===== config.mk =====
export PLATFORM = ihp-sg13g2
export DESIGN_NAME = input_debounce
export DESIGN_NICKNAME = d
export VERILOG_FILES = /design/src/rtl/input_debounce.sv
export SDC_FILE = /design/constraint.sdc
export NUM_CORES = 1
export LEC_CHECK = 0
export ABC_AREA = 1
export ABC_CLOCK_PERIOD_IN_PS = 2600
export BUFFER_PORTS_ARGS = -buffer_cell sg13g2_buf_2
export CORE_ASPECT_RATIO = 1.2
export CORE_UTILIZATION = 42
export CTS_CLUSTER_SIZE = 8
export DETAILED_ROUTE_END_ITERATION = 10
export RECOVER_POWER = 50
export SLEW_MARGIN = 10
export SYNTH_ARGS = -nofsm -noshare
export SYNTH_HDL_FRONTEND = slang
export SYNTH_SLANG_ARGS = --single-unit

===== constraint.sdc =====
create_clock -name clk -period 2.6 [get_ports clk]
set_input_delay 0 -clock clk [delete_from_list [all_inputs] [get_ports clk]]
set_output_delay 0 -clock clk [all_outputs]
set_load 0.02 [all_outputs]

===== src/rtl/input_debounce.sv =====
// Per-bit synchroniser plus stable-count debounce filter for asynchronous board inputs.
// Produces clean levels and registered one-cycle rise/fall pulses per bit.
module input_debounce #(
    parameter int N           = 5,
    parameter int CNT_MAX     = 1_000_000,
    parameter int SYNC_STAGES = 2
) (
    input  logic         clk,
    input  logic         reset,
    input  logic [N-1:0] raw_in,
    output logic [N-1:0] db_out,
    output logic [N-1:0] rise_pulse,
    output logic [N-1:0] fall_pulse
);

    localparam int             CW       = $clog2(CNT_MAX + 1);
    localparam logic [CW-1:0]  CNT_LAST = CW'(CNT_MAX - 1);

    logic [SYNC_STAGES-1:0][N-1:0] sync_q;
    logic [N-1:0]                  s;

    // NOTE: raw_in feeds the first flop directly; any gate in front of it could glitch on async edges.
    always_ff @(posedge clk or posedge reset) begin
        if (reset) begin
            sync_q <= '0;
        end else begin
            sync_q[0] <= raw_in;
            for (int k = 1; k < SYNC_STAGES; k++) begin
                sync_q[k] <= sync_q[k-1];
            end
        end
    end

    assign s = sync_q[SYNC_STAGES-1];

    for (genvar i = 0; i < N; i++) begin : g_bit
        logic [CW-1:0] cnt;
        logic          db_q;
        logic          rise_q;
        logic          fall_q;

        // Counter tracks consecutive cycles of disagreement; agreement discards it.
        always_ff @(posedge clk or posedge reset) begin
            if (reset) begin
                cnt    <= '0;
                db_q   <= 1'b0;
                rise_q <= 1'b0;
                fall_q <= 1'b0;
            end else begin
                rise_q <= 1'b0;
                fall_q <= 1'b0;
                if (s[i] == db_q) begin
                    cnt <= '0;
                end else if (cnt == CNT_LAST) begin
                    cnt    <= '0;
                    db_q   <= s[i];
                    rise_q <= s[i];
                    fall_q <= ~s[i];
                end else begin
                    cnt <= cnt + 1'b1;
                end
            end
        end

        assign db_out[i]     = db_q;
        assign rise_pulse[i] = rise_q;
        assign fall_pulse[i] = fall_q;
    end

endmodule


==> run summary, run 1 <==
outcome: finished, violations left
failing checks: max-fanout violations
Root Driver: buf_8
initial antenna violation count: 0
Final WS setup: 0.639 ns
worst slack at placement: 0.784 ns
GP Congestion: 0.459
number of global-route vias before repair: 4211
Tapcells: 0
global route overflow: 0
area share of the largest cell type after synthesis: 60.7%
NetSw: 0.764 mW
CTS Buf Count: 49
worst hold path class: primary input to flop
clk slew on worst S/H paths: 0.02 ns
pin count of the biggest net entering global routing: 17
Post-layout nets: 691
post-route ant nets: 0
Comb power frac: 1.4%
Peak VDD IR: 0.00875 V
TNS Setup: 0 ns
n_diodes: 0
Yosys warnings: 1
Flop pwr share: 50.3%
syn nets: 609
num rows: 44
Sw Ratio: 14.6%
Core Area: 0.0235 mm2
worst path required time: 2.84 ns
number of vias per cell: 5.85
H-Tree Depth: 5
die height: 205 um
DRC: 0
Post-Syn Area: 0.0101 mm2
Syn Area/Cell: 16.7 um2
Least-Margin Pin Slew: 0.324 ns
register area share after synthesis: 60.7%
Max Root-Sink Buffers: 3
Yosys cell types: 22
# IOs: 22
Fin. Hold Viols: 0
critical path type: flop to flop
total track usage: 5.52%
clk sinks: 125
Starting Density: 42.9%
critical path peak fanout: 4
Synth area leader: dfrbpq_1
PwrDens: 441 mW/mm2
Fmax achieved: 0.510 GHz
post-route minimum period: 1.96 ns
Critical Path AT: 2.20 ns
MaxCap Viol Count: 0
Pins Over Slew Limit: 0
drt pass-1 iters: 4
ratio of cells with drive above 1 in the final layout: 13.3%
final wirelength: 13900 um
CTS tree: done
crit start category: flop
Die W: 176 um
Crit. End Element: flop
PortBufs: 21
Post-Synthesis Cells: 602
Worst slew margin: 87.1%
via count: 4009
clk_skew: 0.00562 ns
Yosys reg bits: 125
clock latency on the worst-skew pair: 0.36 ns
routed len/inst: 20.3 um
P_int: 4.47 mW
Pleak: 797 nW
die area: 0.0361 mm2
max-fanout violation count: 1
final period utilization: 75.4%
hpwl dp: 9940 um
top cells by area, synth: dfrbpq_1 (61%), nor2_1 (9.1%), nor3_1 (7.7%)
Final setup violation count: 0
first-pass GRT wire length: 24100 um
Area Overhead vs Synth: 17.6%
clock power share: 48.3%
CTS resizes: 0
First DRT Iteration DRCs: 165
setup repair after global routing missed its margin: no
## critical path, cell delays in order (launching register included)
cell      delay (ns)
dfrbpq_1        0.20
nand2_1         0.09
nor3_1          0.21
nand4_1         0.24
nor3_2          0.17
nand3_1         0.18
nor3_2          0.16
nand3_1         0.19
nor3_2          0.17
nand2_2         0.09
nand2b_2        0.04
nor2b_2         0.09
## path summary, 6_finish.rpt
check / startpoint / slack (ns) / end / cells after the start
setup / recovery: g_bit[3].cnt[0]$_DFF_PP0_ / 0.64 / g_bit[3].cnt[19]$_DFF_PP0_ / 11
hold / removal: raw_in[3] / 0.10 / sync_q[3]$_DFF_PP0_ / 2
setup reg to reg: g_bit[3].cnt[0]$_DFF_PP0_ / 0.64 / g_bit[3].cnt[19]$_DFF_PP0_ / 11
hold reg to reg: sync_q[4]$_DFF_PP0_ / 0.19 / s[4]$_DFF_PP0_ / 0
max in group asynchronous: reset / 1.36 / sync_q[4]$_DFF_PP0_ / 7
min in group asynchronous: reset / 0.35 / g_bit[2].cnt[3]$_DFF_PP0_ / 3
## power by group through the flow
| stage | clock network (mW) | logic [mW] | registers (mW) |
|---|---|---|---|
| 2_1_floorplan | 0 | 0.0453 | 2.66 |
| 3_3_place_gp | 0 | 0.0683 | 2.65 |
| 3_5_place_dp | 0 | 0.0703 | 2.65 |
| 4_1_cts | 2.56 | 0.0765 | 2.63 |
| 5_1_grt | 2.65 | 0.0840 | 2.63 |
| 6_report | 2.53 | 0.0739 | 2.63 |
## metal layers
metal	vias up	wire length (um)	track usage, %
Metal4	0	131	0
Metal5	-	0	0
Metal3	29	5660	8.39
Metal1	2196	-	-
Metal2	1784	8130	14.3
## cell usage after synthesis
cell type	n
nor2_1	127
dfrbpq_1	125
inv_1	90
nor3_1	86
nand2_1	39
buf_1	20
nor3_2	20
nand3_1	15
nand2_2	11
nand4_1	11
nor4_1	10
nor2b_2	7
o21ai_1	7
a21oi_1	6
nor2b_1	6
and2_1	5
and3_1	5
xnor2_1	5
nand2b_1	2
nand2b_2	2
nor2_2	2
and4_1	1
## sequential cells by signal (all words and copies together), names as in the netlist
signal and flops:
sync_q 5, g_bit.db_q 5, s 5, g_bit.cnt 100
g_bit.rise_q 5, g_bit.fall_q 5
## placed cells by master (no fill, tap or decap), drive strengths merged
cell type    instances
inv                 93
nor2               129
nand2b               4
and4                 1
nor4                10
and3                 5
nand3               15
buf                 94
nand4               11
dlygate4sd3          6
and2                 5
nor3               106
dfrbpq             125
o21ai                7
nand2               50
xnor2                5
a21oi                6
nor2b               13
## logic make-up (layout without fill, tap and decap cells)
| group | count (synthesis) | after routing | share of synthesized area [%] |
|---|---|---|---|
| AND/OR/NAND/NOR | 349 | 349 | 31.1 |
| buffers and inverters | 110 | 193 | 6.30 |
| XOR/XNOR | 5 | 5 | 0.720 |
| AO/OA/AOI/OAI | 13 | 13 | 1.17 |
| flip-flops | 125 | 125 | 60.7 |
## repair_timing
action / CTS / global route
setup buffers: 0 / 0
endpoints found under the hold margin: 10 / 0
hold buffers: 6 / 0
## metrics by stage
step	cells	power [mW]	hold slack [ns]	utilization [%]	cell area (um2)
finish	685	5.23	0.105	50.5	11900
floorplan	602	2.71	0.0322	-	10100
detailed placement	627	2.72	0.0909	43.9	10300
global placement	627	2.72	0.0912	43.9	10300
CTS	685	5.27	0.0760	50.8	11900
global route	685	5.37	0.0889	50.5	11900
## final cells by class
cell class | instances | area, um2
Clock buffer | 49 | 1500
Clock inverter | 3 | 16.3
Fill cell | 1315 | 11600
Inverter | 90 | 490
Multi-Input combinational cell | 367 | 3290
Sequential cell | 125 | 6120
Timing Repair Buffer | 51 | 435
(Power assumes the default switching activity.)
==> run 2, diff against run 1 <==
Settings changed: ABC_CLOCK_PERIOD_IN_PS 2600 to 1800.
Clock period 2.6 ns to 1.8 ns, I/O delays scaled along.
==> run summary, run 2 (same netlist as run 1, synthesis figures left out) <==
Pins Over Slew Limit: 0
Core Area: 0.0235 mm2
crit start category: flop
hold_ws: 0.0989 ns
clk sinks: 125
routed len/inst: 20.2 um
die height: 205 um
die area: 0.0361 mm2
drt pass-1 iters: 4
n_diodes: 0
Final setup violation count: 0
Fin. Hold Viols: 0
final wirelength: 14900 um
worst hold path class: primary input to flop
CTS Buf Count: 49
setup repair after global routing missed its margin: yes
GP Congestion: 0.471
Least-Margin Pin Slew: 0.332 ns
CTS tree: done
most frequent cells in the layout: nor2_1 (124), dfrbpq_1 (119), inv_1 (92), buf_1 (88), nor3_1 (86)
clk_skew: 0.00707 ns
worst r2r path cells: 11
total track usage: 5.74%
critical path peak fanout: 4
via count: 4277
fin area: 0.0123 mm2
Worst slew margin: 86.8%
num rows: 44
PortBufs: 21
outcome: finished, violations left
internal reg-to-reg setup slack: 0.06 ns
worst path required time: 2.04 ns
Tapcells: 0
TNS Setup: 0 ns
Metal3 wire len: 6110 um
Pleak: 774 nW
Critical Path AT: 1.99 ns
# fillers: 1274
Post-layout nets: 746
Root Driver: buf_8
first-pass GRT wire length: 24800 um
Reg-to-Reg Start: g_bit[1].cnt[0]$_DFF_PP0_
pin count of the biggest net entering global routing: 17
Crit. End Element: flop
WL Metal4: 201 um
initial antenna violation count: 0
DRC: 0
WL Metal2: 8600 um
Max Root-Sink Buffers: 3
post-route minimum period: 1.74 ns
most flop-heavy register: g_bit.cnt
dpl cell area: 0.0104 mm2
post-placement cell count: 635
First DRT Iteration DRCs: 271
Peak VDD IR: 0.00998 V
max reg flops: 100
clk slew on worst S/H paths: 0.02 ns
Fmax achieved: 0.573 GHz
H-Tree Depth: 5
final core utilization: 52.6%
Area Overhead vs Synth: 22.5%
number of global-route vias before repair: 4349
Starting Density: 42.9%
critical path type: flop to flop
hpwl dp: 9950 um
Layout Cells excl Fill: 740
PwrDens: 615 mW/mm2
most common cell after layout, fill and taps aside: nor2_1
RR Endpoint: g_bit[1].cnt[18]$_DFF_PP0_
Die W: 176 um
hold_sp: raw_in[4]
MaxCap Viol Count: 0
global route overflow: 0
Hold Path Cell Cnt: 2
final period utilization: 96.9%
# IOs: 22
failing checks: max-fanout violations
ratio of cells with drive above 1 in the final layout: 15.7%
clock latency on the worst-skew pair: 0.37 ns
Worst Hold End: sync_q[4]$_DFF_PP0_
max-fanout violation count: 1
number of vias per cell: 5.78
post-route ant nets: 0
-- run 2: cell types whose count changed in the layout (fill, tap and decap cells not counted), moves of 4 or more --
cell / previous run / this run
buf_1: 39 / 88
buf_2: 6 / 10
dfrbpq_1: 125 / 119
dfrbpq_2: 0 / 6
nand2_1: 42 / 37
nand2_2: 8 / 13
-- run 2: metrics by stage --
stage	setup slack [ns]	power (mW)
after floorplan	0.251	3.90
after global placement	0.0911	3.93
after detailed placement	0.00519	3.94
after CTS	0.0107	7.63
after global routing	-0.0896	7.81
final	0.0556	7.59
-- run 2: final cells by class --
type | count | area, um2 | area share, %
Clock buffer | 49 | 1500 | 12.2
Clock inverter | 3 | 16.3 | 0.132
Inverter | 90 | 492 | 3.98
Multi-Input combinational cell | 367 | 3340 | 27.1
Sequential cell | 125 | 6130 | 49.7
Timing Repair Buffer | 106 | 856 | 6.94
-- run 2: worst max-delay path by stage --
| stage | slack [ns] | depth (start not counted) | from | end |
|---|---|---|---|---|
| after global routing | -0.09 | 12 | g_bit[2].cnt[0]$_DFF_PP0_ | g_bit[2].cnt[17]$_DFF_PP0_ |
| after global placement | 0.09 | 11 | g_bit[2].cnt[0]$_DFF_PP0_ | g_bit[2].cnt[19]$_DFF_PP0_ |
| final | 0.06 | 11 | g_bit[1].cnt[0]$_DFF_PP0_ | g_bit[1].cnt[18]$_DFF_PP0_ |
| after detailed placement | 0.005 | 11 | g_bit[0].cnt[0]$_DFF_PP0_ | g_bit[0].cnt[19]$_DFF_PP0_ |
| after CTS | 0.01 | 11 | g_bit[3].cnt[0]$_DFF_PP0_ | g_bit[3].cnt[19]$_DFF_PP0_ |
| after floorplan | 0.25 | 11 | g_bit[3].cnt[0]$_DFF_PP0_ | g_bit[3].cnt[19]$_DFF_PP0_ |
-- run 2: metal layers --
layer | vias up | global-route usage (%) | part of all wire [%]
Metal3 | 52 | 8.70 | 41
Metal1 | 2309 | - | -
Metal5 | - | 0 | 0
Metal2 | 1916 | 14.9 | 58
Metal4 | 0 | 0.0496 | 1.3
-- run 2: timing repair --
| item | 4_1_cts | 5_1_grt |
|---|---|---|
| resized for setup | 0 | 16 |
| endpoints found under the setup margin | 3 | 23 |
| hold endpoints to repair | 6 | 0 |
| hold buffers | 6 | 0 |
| pin swaps | 2 | 39 |
| setup buffers | 2 | 45 |
-- run 2: worst max-delay path: stages, from the launching register on --
cell      delay [ns]
dfrbpq_2        0.19
nand2_2         0.06
nor3_2          0.12
nand4_1         0.21
nor3_2          0.17
nand3_1         0.15
nor3_2          0.12
nand3_1         0.16
nor3_2          0.20
nand2_2         0.09
buf_1           0.08
nor2b_1         0.07
-- run 2: where the power goes --
group | total [mW] | switching [mW] | internal [mW]
Combinational | 0.112 | 0.0774 | 0.0344
Clock | 3.67 | 1.03 | 2.63
Sequential | 3.81 | 0.0125 | 3.80
Total | 7.59 | 1.12 | 6.46
==> run 3, diff against run 2 <==
Settings changed: CORE_UTILIZATION 42 to 35.
==> run summary, run 3 (same netlist as run 1, synthesis figures left out) <==
Die W: 190 um
Pins Over Slew Limit: 0
via count: 4272
clock latency on the worst-skew pair: 0.36 ns
Root Driver: buf_8
Fin. Hold Viols: 0
post-route ant nets: 0
Final setup violation count: 2
clk_skew: 0.00771 ns
most frequent cells in the layout: nor2_1 (123), dfrbpq_1 (120), inv_1 (93), buf_1 (91), nor3_1 (83)
routed len/inst: 20.2 um
most flop-heavy register: g_bit.cnt
first-pass GRT wire length: 24500 um
post-route minimum period: 1.84 ns
WL Metal2: 9120 um
Final WS setup: -0.0374 ns
Critical Path AT: 2.07 ns
H-Tree Depth: 5
# fillers: 1643
Sw Ratio: 14.6%
worst slack at placement: -0.000897 ns
n_diodes: 0
Layout Cells excl Fill: 740
Least-Margin Pin Slew: 0.357 ns
CTS Buf Count: 49
Starting Density: 35.9%
DRC: 0
fin area: 0.0124 mm2
Crit. End Element: flop
NetSw: 1.11 mW
clock power share: 48.2%
post-placement cell count: 633
worst hold path class: primary input to flop
max-fanout violation count: 1
GP Congestion: 0.461
outcome: finished, violations left
PwrDens: 613 mW/mm2
CTS tree: done
Flop pwr share: 50.3%
number of vias per cell: 5.77
dpl cell area: 0.0103 mm2
Max Root-Sink Buffers: 3
global route overflow: 0
# IOs: 22
hpwl dp: 10100 um
failing checks: max-fanout violations, negative setup slack
ratio of cells with drive above 1 in the final layout: 15.3%
Tapcells: 0
most common cell after layout, fill and taps aside: nor2_1
Comb power frac: 1.5%
PortBufs: 21
Peak VDD IR: 0.00845 V
First DRT Iteration DRCs: 214
die height: 221 um
setup repair after global routing missed its margin: yes
critical path peak fanout: 4
Pleak: 1060 nW
critical path type: flop to flop
final wirelength: 14900 um
pin count of the biggest net entering global routing: 17
num rows: 48
Core Area: 0.0280 mm2
number of global-route vias before repair: 4151
internal reg-to-reg setup slack: -0.04 ns
hold_ws: 0.0971 ns
clk sinks: 125
Metal3 wire len: 5570 um
worst path required time: 2.03 ns
WL Metal4: 226 um
total track usage: 4.88%
max reg flops: 100
P_int: 6.46 mW
Post-layout nets: 746
area occupied by multi-input gates: 0.00336 mm2
drt pass-1 iters: 4
MaxCap Viol Count: 0
Area Overhead vs Synth: 22.6%
initial antenna violation count: 0
Worst slew margin: 85.8%
Reg area: 0.00613 mm2
Fmax achieved: 0.544 GHz
crit start category: flop
clk slew on worst S/H paths: 0.02 ns
final period utilization: 102%
die area: 0.0420 mm2
run 3: cell count changes in the layout (fill, tap and decap cells not counted), moves of 2 or more:
cell / before / now
buf_1: 88 / 91
buf_2: 10 / 8
buf_4: 2 / 0
nand2_1: 37 / 39
nand2_2: 13 / 11
nor3_1: 86 / 83
nor3_2: 20 / 23
run 3: worst paths after layout:
path,depth (start not counted),startpoint,endpoint
max,12,g_bit[2].cnt[1]$_DFF_PP0_,g_bit[2].cnt[17]$_DFF_PP0_
min,2,raw_in[1],sync_q[1]$_DFF_PP0_
max reg2reg,12,g_bit[2].cnt[1]$_DFF_PP0_,g_bit[2].cnt[17]$_DFF_PP0_
min reg2reg,0,sync_q[3]$_DFF_PP0_,s[3]$_DFF_PP0_
max in group asynchronous,6,reset,g_bit[2].rise_q$_DFF_PP0_
min in group asynchronous,3,reset,g_bit[1].cnt[1]$_DFF_PP0_
run 3: worst max-delay path, stage by stage, from the launching register on:
cell      delay, ns
dfrbpq_2       0.19
nand2_2        0.07
nor3_2         0.13
nand4_1        0.18
nor3_2         0.17
nand3_1        0.17
nor3_2         0.16
nand3_1        0.19
buf_1          0.12
nor2_2         0.08
and2_2         0.13
nor2_2         0.04
nor3_2         0.08
run 3: stage by stage:
stage	total power [mW]	util [%]	setup TNS (ns)
floorplan	3.90	-	0
global placement	3.93	36.9	0
detailed placement	3.94	36.9	-0.000897
CTS	7.61	42.7	0
global route	7.77	44.1	-1.36
finish	7.57	44.1	-0.0660
run 3: power by group through the flow:
stage               Clock (mW)  Combinational [mW]  Sequential (mW)
finish                    3.65               0.114             3.81
global route              3.84               0.129             3.81
CTS                       3.69               0.112             3.80
detailed placement           0               0.104             3.83
global placement             0              0.0992             3.83
floorplan                    0              0.0655             3.83
run 3: area by class of cell:
cell class / instances / area share, %
Sequential cell: 125 / 49.6
Timing Repair Buffer: 106 / 6.92
Inverter: 90 / 3.96
Clock inverter: 3 / 0.132
Clock buffer: 49 / 12.2
Multi-Input combinational cell: 367 / 27.2
run 3: what timing repair did:
action                                  CTS  global route
setup buffers                             3            46
endpoints found under the hold margin     6             0
pin swaps                                 4            44
hold buffers                              6             0
resized for setup                         0            17
endpoints found under the setup margin    2            19
run 3: routing by layer:
metal	share of wire, %	GRT usage (%)
Metal5	0.020	0
Metal4	1.5	0
Metal3	37	6.85
Metal2	61	13.5
